### src/rtl/lane_deskew_aggregator.sv
// ---------------------------------------------------------------------------
// lane_deskew_aggregator
//
// Receive-path lane aggregator. Each physical lane feeds its own elastic FIFO
// so lanes may arrive skewed by several beats. Once every enabled lane holds
// at least one beat, one beat is popped from every enabled FIFO and
// registered as a single full-width output beat (valid/ready handshake).
// A skew watchdog flushes all FIFOs if lanes stay partially filled for
// SKEW_LIMIT cycles. Any change of the lane-enable mask also flushes.
//
// Ports:
//   clk, rst          clock, synchronous active-high reset
//   lane_enable       per-lane participation mask
//   lane_valid/ready  per-lane push handshake
//   lane_data         lane i at [i*LANE_WIDTH +: LANE_WIDTH]
//   out_valid/ready   aggregated beat handshake
//   out_data          aggregated beat, disabled lane slices are zero
//   out_lane_mask     enable mask in force when the beat was formed
//   skew_err          sticky skew error, cleared by clear_err
//   flush_count       number of skew flushes, saturating at 255
// ---------------------------------------------------------------------------
module lane_deskew_aggregator #(
  parameter int NUM_LANES  = 4,
  parameter int LANE_WIDTH = 32,
  parameter int FIFO_DEPTH = 8,
  parameter int SKEW_LIMIT = 16
) (
  input  logic                            clk,
  input  logic                            rst,
  input  logic [NUM_LANES-1:0]            lane_enable,
  input  logic [NUM_LANES-1:0]            lane_valid,
  input  logic [NUM_LANES*LANE_WIDTH-1:0] lane_data,
  output logic [NUM_LANES-1:0]            lane_ready,
  output logic                            out_valid,
  output logic [NUM_LANES*LANE_WIDTH-1:0] out_data,
  output logic [NUM_LANES-1:0]            out_lane_mask,
  input  logic                            out_ready,
  output logic                            skew_err,
  input  logic                            clear_err,
  output logic [7:0]                      flush_count
);

  localparam int AW = $clog2(FIFO_DEPTH);
  localparam int PW = AW + 1;
  localparam int CW = $clog2(SKEW_LIMIT + 1);
  localparam logic [CW-1:0] SKEW_LAST = CW'(SKEW_LIMIT - 1);

  logic [LANE_WIDTH-1:0]           mem_q [NUM_LANES][FIFO_DEPTH];
  logic [LANE_WIDTH-1:0]           mem_d [NUM_LANES][FIFO_DEPTH];
  logic [PW-1:0]                   wr_ptr_q [NUM_LANES];
  logic [PW-1:0]                   wr_ptr_d [NUM_LANES];
  logic [PW-1:0]                   rd_ptr_q [NUM_LANES];
  logic [PW-1:0]                   rd_ptr_d [NUM_LANES];
  logic [CW-1:0]                   skew_cnt_q, skew_cnt_d;
  logic                            out_valid_q, out_valid_d;
  logic [NUM_LANES*LANE_WIDTH-1:0] out_data_q, out_data_d;
  logic [NUM_LANES-1:0]            out_lane_mask_q, out_lane_mask_d;
  logic                            skew_err_q, skew_err_d;
  logic [7:0]                      flush_count_q, flush_count_d;
  logic [NUM_LANES-1:0]            lane_enable_q, lane_enable_d;

  logic [NUM_LANES-1:0] fifo_empty;
  logic [NUM_LANES-1:0] fifo_full;
  logic                 enable_change;
  logic                 any_empty;
  logic                 any_nonempty;
  logic                 aligned;
  logic                 partial;
  logic                 pop;
  logic                 skew_flush;
  logic                 flush;

  // FIFO status, push readiness and alignment decisions
  always_comb begin
    enable_change = (lane_enable != lane_enable_q);
    any_empty     = 1'b0;
    any_nonempty  = 1'b0;
    fifo_empty    = '0;
    fifo_full     = '0;
    lane_ready    = '0;
    for (int i = 0; i < NUM_LANES; i++) begin
      fifo_empty[i] = (wr_ptr_q[i] == rd_ptr_q[i]);
      fifo_full[i]  = (wr_ptr_q[i][AW-1:0] == rd_ptr_q[i][AW-1:0]) &&
                      (wr_ptr_q[i][AW] != rd_ptr_q[i][AW]);
      if (lane_enable[i]) begin
        if (fifo_empty[i]) any_empty    = 1'b1;
        else               any_nonempty = 1'b1;
      end
      // A mask change flushes everything on this edge, so refuse data rather
      // than silently dropping it; otherwise readiness is FIFO state only.
      if (enable_change)       lane_ready[i] = 1'b0;
      else if (lane_enable[i]) lane_ready[i] = !fifo_full[i];
      else                     lane_ready[i] = 1'b1;
    end
    aligned    = (|lane_enable) && !any_empty && !enable_change;
    partial    = any_nonempty && any_empty && !enable_change;
    pop        = aligned && (!out_valid_q || out_ready);
    skew_flush = partial && (skew_cnt_q == SKEW_LAST);
    flush      = skew_flush || enable_change;
  end

  // Next-state computation
  always_comb begin
    mem_d           = mem_q;
    wr_ptr_d        = wr_ptr_q;
    rd_ptr_d        = rd_ptr_q;
    out_valid_d     = out_valid_q;
    out_data_d      = out_data_q;
    out_lane_mask_d = out_lane_mask_q;
    skew_cnt_d      = skew_cnt_q;
    skew_err_d      = skew_err_q;
    flush_count_d   = flush_count_q;
    lane_enable_d   = lane_enable;

    for (int i = 0; i < NUM_LANES; i++) begin
      if (flush) begin
        wr_ptr_d[i] = '0;
        rd_ptr_d[i] = '0;
      end else begin
        // disabled lanes accept and discard
        if (lane_enable[i] && lane_valid[i] && lane_ready[i]) begin
          mem_d[i][wr_ptr_q[i][AW-1:0]] = lane_data[i*LANE_WIDTH +: LANE_WIDTH];
          wr_ptr_d[i] = wr_ptr_q[i] + PW'(1);
        end
        if (pop && lane_enable[i]) begin
          rd_ptr_d[i] = rd_ptr_q[i] + PW'(1);
        end
      end
    end

    if (pop) begin
      out_valid_d     = 1'b1;
      out_lane_mask_d = lane_enable;
      for (int i = 0; i < NUM_LANES; i++) begin
        out_data_d[i*LANE_WIDTH +: LANE_WIDTH] =
          lane_enable[i] ? mem_q[i][rd_ptr_q[i][AW-1:0]] : '0;
      end
    end else if (out_valid_q && out_ready) begin
      out_valid_d = 1'b0;
    end

    if (flush || !partial) skew_cnt_d = '0;
    else                   skew_cnt_d = skew_cnt_q + CW'(1);

    // a set in the same cycle as clear_err wins
    if (skew_flush)     skew_err_d = 1'b1;
    else if (clear_err) skew_err_d = 1'b0;

    if (skew_flush && (flush_count_q != 8'hFF)) begin
      flush_count_d = flush_count_q + 8'd1;
    end
  end

  always_ff @(posedge clk) begin
    if (rst) begin
      for (int i = 0; i < NUM_LANES; i++) begin
        wr_ptr_q[i] <= '0;
        rd_ptr_q[i] <= '0;
      end
      skew_cnt_q      <= '0;
      out_valid_q     <= 1'b0;
      out_data_q      <= '0;
      out_lane_mask_q <= '0;
      skew_err_q      <= 1'b0;
      flush_count_q   <= '0;
      lane_enable_q   <= '0;
    end else begin
      wr_ptr_q        <= wr_ptr_d;
      rd_ptr_q        <= rd_ptr_d;
      skew_cnt_q      <= skew_cnt_d;
      out_valid_q     <= out_valid_d;
      out_data_q      <= out_data_d;
      out_lane_mask_q <= out_lane_mask_d;
      skew_err_q      <= skew_err_d;
      flush_count_q   <= flush_count_d;
      lane_enable_q   <= lane_enable_d;
    end
  end

  // storage needs no reset: pointers define what is valid
  always_ff @(posedge clk) begin
    mem_q <= mem_d;
  end

  assign out_valid     = out_valid_q;
  assign out_data      = out_data_q;
  assign out_lane_mask = out_lane_mask_q;
  assign skew_err      = skew_err_q;
  assign flush_count   = flush_count_q;

endmodule

### config.mk
export PLATFORM = ihp-sg13g2
export DESIGN_NAME = lane_deskew_aggregator
export DESIGN_NICKNAME = d
export VERILOG_FILES = /design/src/rtl/lane_deskew_aggregator.sv
export SDC_FILE = /design/constraint.sdc
export NUM_CORES = 1
export LEC_CHECK = 0
export ABC_AREA = 1
export BUFFER_PORTS_ARGS = -buffer_cell sg13g2_buf_2
export CORE_MARGIN = 22
export CORE_UTILIZATION = 65
export CTS_BUF_LIST = sg13g2_buf_4 sg13g2_buf_8
export CTS_CLUSTER_SIZE = 4
export DETAILED_ROUTE_END_ITERATION = 8
export PLACE_DENSITY_LB_ADDON = 0.3
export SETUP_SLACK_MARGIN = 0.02
export SYNTH_ARGS = -nofsm -noshare
export SYNTH_HDL_FRONTEND = slang
export SYNTH_SLANG_ARGS = --single-unit
### constraint.sdc
create_clock -name clk -period 3.3 [get_ports clk]
set_input_delay 0.495 -clock clk [delete_from_list [all_inputs] [get_ports clk]]
set_output_delay 0.495 -clock clk [all_outputs]
set_load 0.05 [all_outputs]
==> summary.md, run 1 <==
| Metric | Value |
|---|---|
| Status | finished with violations |
| Failing checks | fanout limit |
| Largest cells by area after synthesis | dfrbpq_1 (53%), nand2_1 (16%), nand3_1 (5.6%) |
| WL Metal3 | 100000 µm |
| Minimum clock period | approximately 2.7 ns |
| Fin nets | 8973 |
| Clk sinks | 1207 |
| Starting DRC count in detailed routing | 3131 |
| Data required, critical path | 3.64 ns |
| Global route total overflow | 0 |
| First-pass GRT wire length | between 300000 and 400000 µm |
| Synth cell count leaders | nand2_1 (2464), dfrbpq_1 (1207), nand3_1 (686) |
| Vias in the first global route | 50700 |
| Tap cells | 0 |
| Critical path's slowest cell | nand4_1 |
| Yosys top cell area share | 0.532 |
| Initial Util | 0.653 |
| Hold-fix buffers at CTS | 0 |
| H-tree levels | 6 |
| Final Hold Viols | 0 |
| Sum Neg Setup Slack | 0 ns |
| CTS Buffer Depth | 4 |
| FILL cells | 7519 |
| DRT Metal2 WL | 122000 µm |
| Max-fanout violation count | 1 |
| P per Cell Area | roughly 270 nW/µm² |
| Crit path cell chain | xnor2_1, nand4_1, nand2_1, nand2_2, nor2_2, nor2b_2, nand3_1, buf_2, buf_1, nand4_1, buf_2, buf_1, nand2_1, nand2_1 |
| Largest net degree at the start of global routing | 17 |
| Number of buffers created by CTS | 383 |
| Most used cell along the critical path | nand2_1 |
| P_leak | 3440 nW |
| Prevailing post-synth register cell | dfrbpq_1 |
| R2R Path End | mem_q[562] |
| Syn_area_per_cell | 15.9 µm² |
| All-Layer GR Usage | 0.142 |
| Startpoint types | flip-flop |
| DP Wirelength | 174000 µm |
| WP depth | 14 |
| Worst r2r src | rd_ptr_q[12] |
| GPL Wtd Cong | around 0.52 |
| Final Setup Violations | 0 |
| Cts repair resizes | 0 |
| Area Growth Syn to Fin | 14.3% |
| Post-synth cell types | 33 |
| Core ar. | 170000 µm² |
| Register clock-pin slew on the reported worst setup and hold paths | approximately 0.02 ns |
| Die area | roughly 210000 µm² |
| Clock latency on the worst-skew pair | between 0.4 and 0.5 ns |
| DR pass1 iterations | 5 |
| Top-count cell post-synth | nand2_1 |
| Post-route cell area | 127000 µm² |
| Placed Instance Area | 118000 µm² |
| # rows | 109 |
| CP arrival | 3.03 ns |
| Yosys reg bits | 1207 |
| CP top delay family | simple AND/OR/NAND/NOR gates |
| Synthesized area | 111000 µm² |
| Ant. Diodes | 0 |
| WL/cell | 26.6 µm |
| Slew Limit Fails | 0 |
| Max VDD drop | between 10000 and 15000 µV |
| Cell count after synthesis | around 7000 |
| Register area | between 50000 and 60000 µm² |
| Last element of the critical path | mem_q[562] |
| Root Driver | buf_8 |
| CTS tree | built |
| R2R depth | 14 |
| Synth area leader | dfrbpq_1 |
| Max Fclk | 0.371 GHz |
| Ports | about 290 |
| Via count | 50800 |
| Final wirelength | 235000 µm |
| Metal4 WL | 12600 µm |
| Vias per Instance | 5.74 |
| CP endpoint kind | flip-flop |
| Setup Skew | between 0.01 and 0.015 ns |
| Max FO, Critical Path | 8 |
| Tcrit/Tclk final | 0.816 |
| Crit Path Class | reg2reg |
| Die width | roughly 460 µm |
| Antenna viol nets, final | 0 |
| RSZ-0062 raised after global routing | false |
| DIE HEIGHT | 458 µm |
| Crit path largest cell delay | 0.65 ns |
| Reg2Reg Setup Slack | between 0.6 and 0.7 ns |
| Worst path bufs/invs | 4 |
| Synth warnings | 1 |
| Sequential-to-total area share from yosys stat | 0.532 |
| Tightest Pin Transition | 0.769 ns |
| Port Buffer Count | 285 |
| Max-cap violations | 0 |
| Multi-input gate area | 41400 µm² |
| Max_slew headroom | 0.693 |
| Initial antenna violation count | 1 |
| Worst Setup SP | rd_ptr_q[12] |
| DRC viols | 0 |
| Hold/Removal Path Class | in2reg |
| Post-CTS Setup Inserts | 0 |
| Share of cells above drive strength 1 | 0.127 |
## power by group
| group | internal, mW | switching (mW) | total [mW] |
|---|---|---|---|
| clock | 8.89 | 4.71 | 13.6 |
| combinational | 0.130 | 0.453 | 0.584 |
| sequential | 19.8 | 0.0226 | 19.8 |
| total | 28.8 | 5.19 | 34.0 |
## worst min-delay path, stage by stage
cell and delay [ns]:
buf_2 0.05, nand2b_1 0.06, a21oi_1 0.06
## state kept, by name (all words and copies together) (netlist names)
| signal | count |
|---|---|
| mem_q | 1024 |
| out_data | 128 |
| rd_ptr_q | 16 |
| wr_ptr_q | 16 |
| flush_count | 8 |
| skew_cnt_q | 5 |
| lane_enable_q | 4 |
| out_lane_mask | 4 |
| out_valid | 1 |
| skew_err | 1 |
## logic make-up (layout without fill, tap and decap cells)
logic type | count (synthesis) | in the layout | share of synthesized area
DFF | 1207 | 1207 | 0.532
buffers and inverters | 836 | 1506 | 0.0964
and+or+nand+nor | 4292 | 4292 | 0.314
other | 1 | 1207 | 0.0000653
xor gates and xnor gates | 36 | 36 | 0.00470
AOI/OAI and AO/OA | 602 | 602 | 0.0526
## final cells by class
class                   count  share of cell area
clock buffers             401              0.0744
clock inverters             1           0.0000428
inverters                 188             0.00838
multi-input cells        4930               0.325
flip-flops and latches   1207               0.465
tie cells                1207              0.0689
repair buffers            916              0.0579
## per-stage QoR
step	utilization	setup WS [ns]	hold WS, ns	instances	total power, mW
finish	0.747	0.607	0.237	8850	34.0
global route	0.747	0.421	0.149	8850	34.7
CTS	0.747	0.639	0.162	8850	33.9
detailed placement	0.691	0.428	0.281	8448	20.5
global placement	0.691	0.499	0.271	8448	20.5
floorplan	-	1.20	0.255	8180	20.4
## worst min-delay path by stage
stage              startpoint            end  slack [ns]  depth (start not counted)
2_1_floorplan   skew_cnt_q[0]  skew_cnt_q[0]        0.26                          1
3_3_place_gp    skew_cnt_q[0]  skew_cnt_q[0]        0.27                          1
3_5_place_dp       mem_q[766]     mem_q[766]        0.28                          2
4_1_cts        lane_data[107]     mem_q[203]        0.16                          3
5_1_grt        lane_data[107]     mem_q[203]        0.15                          3
6_report            clear_err       skew_err        0.24                          3
## layout by cell type, fill, tap and decap left out
cell type,instances
a21oi_1,325
a21oi_2,3
a22oi_1,210
and2_1,2
and3_1,4
buf_1,579
buf_2,324
buf_4,9
buf_8,405
dfrbpq_1,1207
inv_1,178
inv_2,7
inv_4,3
inv_8,1
nand2_1,2464
nand2_2,322
nand2b_1,516
nand2b_2,1
nand3_1,686
nand3b_1,2
nand4_1,30
nor2_1,188
nor2_2,12
nor2b_1,6
nor2b_2,34
nor3_1,21
nor3_2,3
nor4_2,1
o21ai_1,64
tiehi,1207
xnor2_1,25
xor2_1,11
## per-layer routing
metal | vias up | part of all wire | GRT usage
Metal1 | 25600 | - | -
Metal2 | 23300 | 0.52 | 0.360
Metal3 | 1845 | 0.43 | 0.219
Metal4 | 16 | 0.054 | 0.00473
Metal5 | - | 0.00065 | 0
No activity file was read; power rests on OpenSTA's default activity.
==> inputs of run 2 (changes only) <==
Settings changed: CORE_UTILIZATION 65 to 62.
Clock period 3.3 ns to 2.7 ns, I/O delays scaled along.
==> run 2 against run 1 <==
  * The run still ends with fanout limit unresolved
  * Worst hold slack got worse by 0.087 ns
  * Flip-flop and latch count unchanged
  * Via count decreased by 0.32%
  * Power increased by 22%
  * Critical endpoint is now out_data[84]
==> summary.md, run 2 (synthesized netlist as in run 1, its figures left out) <==
| Metric | Value |
|---|---|
| Largest net degree at the start of global routing | 17 (unchanged) |
| Slew Limit Fails | 0 (unchanged) |
| Last element of the critical path | out_data[84] (was mem_q[562]) |
| All-Layer GR Usage | 0.136 (was 0.142) |
| Register clock-pin slew on the reported worst setup and hold paths | 0.03 ns (was 0.02 ns) |
| H-tree levels | 6 (unchanged) |
| P_int | 35.2 mW (was 28.8 mW) |
| # rows | 111 (was 109) |
| Initial antenna violation count | 1 (unchanged) |
| Fin nets | 9035 (was 8973) |
| Most common cell after layout, fill and taps aside | nand2_1 (unchanged) |
| WL/cell | 26.5 µm (was 26.6 µm) |
| Max_slew headroom | 0.713 (was 0.693) |
| RSZ-0062 raised after global routing | false (unchanged) |
| CP endpoint kind | flip-flop (unchanged) |
| Comb pwr share | 0.017 (about the same) |
| Largest register FFs | 1024 (unchanged) |
| Metal4 WL | 10900 µm (was 12600 µm) |
| Data required, critical path | 3.04 ns (was 3.64 ns) |
| Ports | 286 (unchanged) |
| R2R Path End | out_data[84] (was mem_q[562]) |
| P_leak | 3870 nW (was 3440 nW) |
| Max VDD drop | 13500 µV (was 14300 µV) |
| Sw Share | 0.154 (was 0.152) |
| GPL Wtd Cong | 0.504 (was 0.522) |
| Global route total overflow | 0 (unchanged) |
| Minimum clock period | 2.42 ns (was 2.69 ns) |
| DRT Metal2 WL | 121000 µm (was 122000 µm) |
| CP top delay family | buffers and inverters (was simple AND/OR/NAND/NOR gates) |
| CTS Buffer Depth | 4 (unchanged) |
| Max FO, Critical Path | 8 (unchanged) |
| Final Setup Violations | 0 (unchanged) |
| First-pass GRT wire length | 359000 µm (was 361000 µm) |
| DR pass1 iterations | 7 (was 5) |
| Commonest non-fill, non-tap cells in the layout | nand2_1 (2464), dfrbpq_1 (1207), tiehi (1207), nand3_1 (686), buf_1 (581) (was nand2_1 (2464), dfrbpq_1 (1207), tiehi (1207), nand3_1 (686), buf_1 (579)) |
| DIE HEIGHT | 468 µm (was 458 µm) |
| Antenna viol nets, final | 0 (unchanged) |
| DRC viols | 0 (unchanged) |
| Crit Path Class | reg2reg (unchanged) |
| Root Driver | buf_8 (unchanged) |
| CTS tree | built (unchanged) |
| Die width | 468 µm (was 458 µm) |
| Hold/Removal Path Class | in2reg (unchanged) |
| Tightest Pin Transition | 0.720 ns (was 0.769 ns) |
| Hold Slack | 0.150 ns (was 0.237 ns) |
| Vias in the first global route | 50400 (was 50700) |
| Tcrit/Tclk final | 0.897 (was 0.816) |
| WL Metal3 | 104000 µm (was 100000 µm) |
| Clk pwr share | 0.401 (was 0.400) |
| Clk sinks | 1207 (unchanged) |
| Starting DRC count in detailed routing | 3067 (was 3131) |
| Sum Neg Setup Slack | 0 ns (unchanged) |
| FILL cells | 8070 (was 7519) |
| Ant. Diodes | 0 (unchanged) |
| DP Wirelength | 175000 µm (was 174000 µm) |
| Via count | 50600 (was 50800) |
| Worst Setup SP | rd_ptr_q[14] (was rd_ptr_q[12]) |
| P per Cell Area | 325 nW/µm² (was 268 nW/µm²) |
| WP depth | 13 (was 14) |
| Net switching power figure | 6.40 mW (was 5.19 mW) |
| Max Fclk | 0.413 GHz (was 0.371 GHz) |
| Failing checks | fanout limit (unchanged) |
| Final wirelength | 236000 µm (was 235000 µm) |
| Port Buffer Count | 285 (unchanged) |
| Critical path's slowest cell | inv_1 (was nand4_1) |
| Worst r2r src | rd_ptr_q[14] (was rd_ptr_q[12]) |
| Share of cells above drive strength 1 | 0.133 (was 0.127) |
| Largest reg by FF count | mem_q (unchanged) |
| # placed instances | 8496 (was 8448) |
| Tap cells | 0 (unchanged) |
| Flop pwr share | 0.582 (was 0.583) |
| Final Hold Viols | 0 (unchanged) |
| Status | finished with violations (unchanged) |
| Total power | 41.6 mW (was 34.0 mW) |
| Core ar. | 178000 µm² (was 170000 µm²) |
| CP arrival | 2.76 ns (was 3.03 ns) |
| Clock latency on the worst-skew pair | 0.48 ns (was 0.47 ns) |
| Die area | 219000 µm² (was 209000 µm²) |
| Worst path bufs/invs | 5 (was 4) |
| Max-fanout violation count | 1 (unchanged) |
| Crit path largest cell delay | 0.39 ns (was 0.65 ns) |
| R2R depth | 13 (was 14) |
| Setup Skew | 0.0140 ns (was 0.0145 ns) |
| Vias per Instance | 5.68 (was 5.74) |
| Number of buffers created by CTS | 383 (unchanged) |
| Layout Utilization | 0.721 (was 0.747) |
| Initial Util | 0.626 (was 0.653) |
| Crit path cell chain | xnor2_1, nand4_1, nor2_1, a21oi_1, nand2_2, nor2b_1, buf_1, inv_1, buf_8, buf_8, buf_1, nand2_1, a21oi_1 (was xnor2_1, nand4_1, nand2_1, nand2_2, nor2_2, nor2b_2, nand3_1, buf_2, buf_1, nand4_1, buf_2, buf_1, nand2_1, nand2_1) |
| Area Growth Syn to Fin | 15.2% (was 14.3%) |
| Reg2Reg Setup Slack | 0.28 ns (was 0.61 ns) |
| Finished Layout Cells | 8912 (was 8850) |
| Max-cap violations | 0 (unchanged) |
| Startpoint types | flip-flop (unchanged) |
run 2: cell count changes in the layout (fill, tap and decap cells not counted), sizes merged:
cell | previous run | this run
buf | 1317 | 1379
run 2: power groups by stage:
stage / combinational (mW) / clock (mW) / sequential, mW
6_report: 0.713 / 16.7 / 24.2
5_1_grt: 0.800 / 17.4 / 24.2
4_1_cts: 0.669 / 16.6 / 24.2
3_5_place_dp: 0.665 / 0 / 24.4
3_3_place_gp: 0.655 / 0 / 24.4
2_1_floorplan: 0.504 / 0 / 24.4
run 2: repair_timing:
action                     4_1_cts  5_1_grt
hold buffers                     0        0
resized for setup                0        0
setup buffers                    0       14
setup endpoints to repair        0       55
run 2: final cells by class:
class                   instances  area [µm²]  area share
flip-flops and latches       1207       59100       0.462
clock inverters                 1        5.44   0.0000425
inverters                     188        1070     0.00832
repair buffers                978        8320      0.0649
multi-input cells            4930       41400       0.323
clock buffers                 401        9460      0.0738
tie cells                    1207        8760      0.0684
run 2: per-layer routing:
layer	vias up	global-route usage	share of wire
Metal4	20	0.00250	0.046
Metal3	1745	0.218	0.44
Metal5	-	0	0.00086
Metal1	25800	-	-
Metal2	23100	0.335	0.51
run 2: worst min path at each step:
stage | endpoint | from | depth (start not counted) | slack (ns)
CTS | mem_q[229] | lane_data[101] | 3 | 0.07
global placement | skew_cnt_q[0] | skew_cnt_q[0] | 1 | 0.27
global route | mem_q[238] | lane_data[110] | 3 | 0.07
detailed placement | mem_q[272] | mem_q[272] | 2 | 0.28
floorplan | skew_cnt_q[0] | skew_cnt_q[0] | 1 | 0.26
finish | mem_q[250] | lane_data[122] | 3 | 0.15
run 2: through the flow:
stage	instance area, µm²	setup WS, ns
after global placement	118000	0.137
after CTS	128000	0.182
after floorplan	120000	0.695
final	128000	0.279
after detailed placement	118000	0.0574
after global routing	128000	0.0340
run 2: worst register-to-register path: stages, from the launching register on:
cell and delay [ns]:
dfrbpq_1 0.30, xnor2_1 0.17, nand4_1 0.24, nor2_1 0.13, a21oi_1 0.08, nand2_2 0.07
nor2b_1 0.06, buf_1 0.16, inv_1 0.39, buf_8 0.22, buf_8 0.10, buf_1 0.18
nand2_1 0.10, a21oi_1 0.09
==> inputs of run 3 (changes only) <==
Settings changed: CORE_UTILIZATION 62 to 61, CTS_BUF_LIST sg13g2_buf_4 sg13g2_buf_8 to sg13g2_buf_16.
==> run 3 against run 2 <==
  * The run still ends with fanout limit unresolved
  * Die area rose by 1.5%
  * Maximum frequency is 0.45% lower
  * Sequential power about the same
  * Critical path type unchanged
  * Flip-flop and latch count unchanged
  * Via count grew 1.2%
  * Non-clock buffer count up 9
  * Largest cell class unchanged
  * Combinational power rose by 2%
  * Core utilization rose by 3.7 points
  * Clock power is 75% higher
  * Critical path depth increased by 1
  * Critical endpoint is now mem_q[817]
  * Clock skew shrank 0.0028 ns
  * Final cell count grew 0.10%
==> summary.md, run 3 (synthesized netlist as in run 1, its figures left out) <==
| Metric | Value |
|---|---|
| Max VDD drop | 13800 µV (was 13500 µV) |
| Initial antenna violation count | 1 (unchanged) |
| Vias in the first global route | 51100 (was 50400) |
| First-pass GRT wire length | 370000 µm (was 359000 µm) |
| P_leak | 3830 nW (was 3870 nW) |
| CP arrival | 2.74 ns (was 2.76 ns) |
| Worst setup margin | 0.268 ns (was 0.279 ns) |
| DRT Metal2 WL | 126000 µm (was 121000 µm) |
| Startpoint types | flip-flop (unchanged) |
| Clk sinks | 1207 (unchanged) |
| DRC viols | 0 (unchanged) |
| H-tree levels | 6 (unchanged) |
| Most common cell after layout, fill and taps aside | nand2_1 (unchanged) |
| Commonest non-fill, non-tap cells in the layout | nand2_1 (2464), dfrbpq_1 (1207), tiehi (1207), nand3_1 (686), buf_1 (603) (was nand2_1 (2464), dfrbpq_1 (1207), tiehi (1207), nand3_1 (686), buf_1 (581)) |
| Final Setup Violations | 0 (unchanged) |
| Setup Skew | 0.0113 ns (was 0.0140 ns) |
| Finished Layout Cells | 8921 (was 8912) |
| Ant. Diodes | 0 (unchanged) |
| DP Wirelength | 172000 µm (was 175000 µm) |
| Largest register FFs | 1024 (unchanged) |
| Minimum clock period | 2.43 ns (was 2.42 ns) |
| Slew Limit Fails | 0 (unchanged) |
| Area Growth Syn to Fin | 23.1% (was 15.2%) |
| Final wirelength | 242000 µm (was 236000 µm) |
| CTS Buffer Depth | 4 (unchanged) |
| Status | finished with violations (unchanged) |
| Ports | 286 (unchanged) |
| All-Layer GR Usage | 0.138 (was 0.136) |
| Port Buffer Count | 285 (unchanged) |
| Crit Path Class | reg2reg (unchanged) |
| Hold/Removal Path Class | in2reg (unchanged) |
| Max FO, Critical Path | 8 (unchanged) |
| # placed instances | 8495 (was 8496) |
| Failing checks | fanout limit (unchanged) |
| Crit path cell chain | xnor2_1, nand4_1, nand2_1, nand2_2, nor2_2, nor2b_2, nand3_1, buf_1, buf_2, nand3_1, nor2b_2, buf_1, nand2_1, nand2_1 (was xnor2_1, nand4_1, nor2_1, a21oi_1, nand2_2, nor2b_1, buf_1, inv_1, buf_8, buf_8, buf_1, nand2_1, a21oi_1) |
| Register clock-pin slew on the reported worst setup and hold paths | 0.02 ns (was 0.03 ns) |
| Hold Slack | 0.196 ns (was 0.150 ns) |
| Largest net degree at the start of global routing | 17 (unchanged) |
| Most used cell along the critical path | nand2_1 |
| Global route total overflow | 0 (unchanged) |
| Tightest Pin Transition | 0.728 ns (was 0.720 ns) |
| Starting DRC count in detailed routing | 3328 (was 3067) |
| Vias per Instance | 5.74 (was 5.68) |
| P per Cell Area | 396 nW/µm² (was 325 nW/µm²) |
| Data required, critical path | 3.00 ns (was 3.04 ns) |
| CP endpoint kind | flip-flop (unchanged) |
| Crit path largest cell delay | 0.37 ns (was 0.39 ns) |
| Reg2Reg Setup Slack | 0.27 ns (was 0.28 ns) |
| FILL cells | 7384 (was 8070) |
| CTS tree | built (unchanged) |
| RSZ-0062 raised after global routing | false (unchanged) |
| Sum Neg Setup Slack | 0 ns (unchanged) |
| Core ar. | 181000 µm² (was 178000 µm²) |
| Fin nets | 9044 (was 9035) |
| Root Driver | buf_16 (was buf_8) |
| GPL Wtd Cong | 0.536 (was 0.504) |
| Max Fclk | 0.411 GHz (was 0.413 GHz) |
| Max_slew headroom | 0.710 (was 0.713) |
| DR pass1 iterations | 5 (was 7) |
| Tap cells | 0 (unchanged) |
| Largest reg by FF count | mem_q (unchanged) |
| Initial Util | 0.616 (was 0.626) |
| Number of buffers created by CTS | 383 (unchanged) |
| Share of cells above drive strength 1 | 0.131 (was 0.133) |
| Tcrit/Tclk final | 0.901 (was 0.897) |
| Die area | 222000 µm² (was 219000 µm²) |
| DR top layer | Metal5 (unchanged) |
| Critical path's slowest cell | nor2b_2 (was inv_1) |
| Max-cap violations | 0 (unchanged) |
| DIE HEIGHT | 471 µm (was 468 µm) |
| Die width | 471 µm (was 468 µm) |
| Antenna viol nets, final | 0 (unchanged) |
| WL/cell | 27.1 µm (was 26.5 µm) |
| Final Hold Viols | 0 (unchanged) |
| WL Metal3 | 103000 µm (was 104000 µm) |
| # rows | 112 (was 111) |
| Via count | 51200 (was 50600) |
| Dpl ws | -0.108 ns (was 0.0574 ns) |
| Metal4 WL | 12900 µm (was 10900 µm) |
| Max-fanout violation count | 1 (unchanged) |
| Clock latency on the worst-skew pair | 0.43 ns (was 0.48 ns) |
| Cts repair resizes | 0 (unchanged) |
run 3: changes by cell type in the layout (fill, tap and decap cells not counted):
cell / before / now
buf_16: 0 / 401
buf_8: 433 / 25
buf_2: 359 / 333
buf_1: 581 / 603
buf_4: 6 / 26
run 3: path summary, 6_finish.rpt:
check                             endpoint         start  cells after the start
worst min register to register  mem_q[432]    mem_q[432]                      2
worst max-delay path            mem_q[817]  wr_ptr_q[14]                     14
worst max register to register  mem_q[817]  wr_ptr_q[14]                     14
worst min-delay path              skew_err     clear_err                      3
run 3: area by class of cell:
type / instances / area, µm² / area share
sequential: 1207 / 59100 / 0.432
multi-input combinational: 4930 / 41400 / 0.302
clock buffer: 401 / 18200 / 0.133
tie: 1207 / 8760 / 0.0640
timing repair buffer: 987 / 8360 / 0.0611
inverter: 188 / 1070 / 0.00778
clock inverter: 1 / 5.44 / 0.0000398
run 3: timing repair:
item                       in CTS  in global routing
setup buffers                   0                 24
setup endpoints to repair       0                183
hold buffers                    0                  0
run 3: routing by layer:
metal,GRT usage,up-vias
Metal1,-,25800
Metal2,0.348,23500
Metal3,0.213,1878
Metal4,0.00476,24
Metal5,0,-
run 3: per-stage QoR:
stage,util,instance area (µm²),total power [mW]
global placement,0.655,118000,25.1
floorplan,-,120000,24.9
finish,0.758,137000,54.2
global route,0.758,137000,55.1
CTS,0.756,137000,54.1
detailed placement,0.655,118000,25.1
run 3: critical path, delay by kind of cell, from the launching register on:
family / cells / cell delay [ns]
buffers and inverters: 3 / 0.54
DFF: 1 / 0.24
and+or+nand+nor: 10 / 1.38
xor gates and xnor gates: 1 / 0.14
run 3: power breakdown:
group	total, mW	internal [mW]	switching [mW]
clock network	29.2	21.5	7.65
logic	0.727	0.163	0.563
registers	24.3	24.2	0.0287
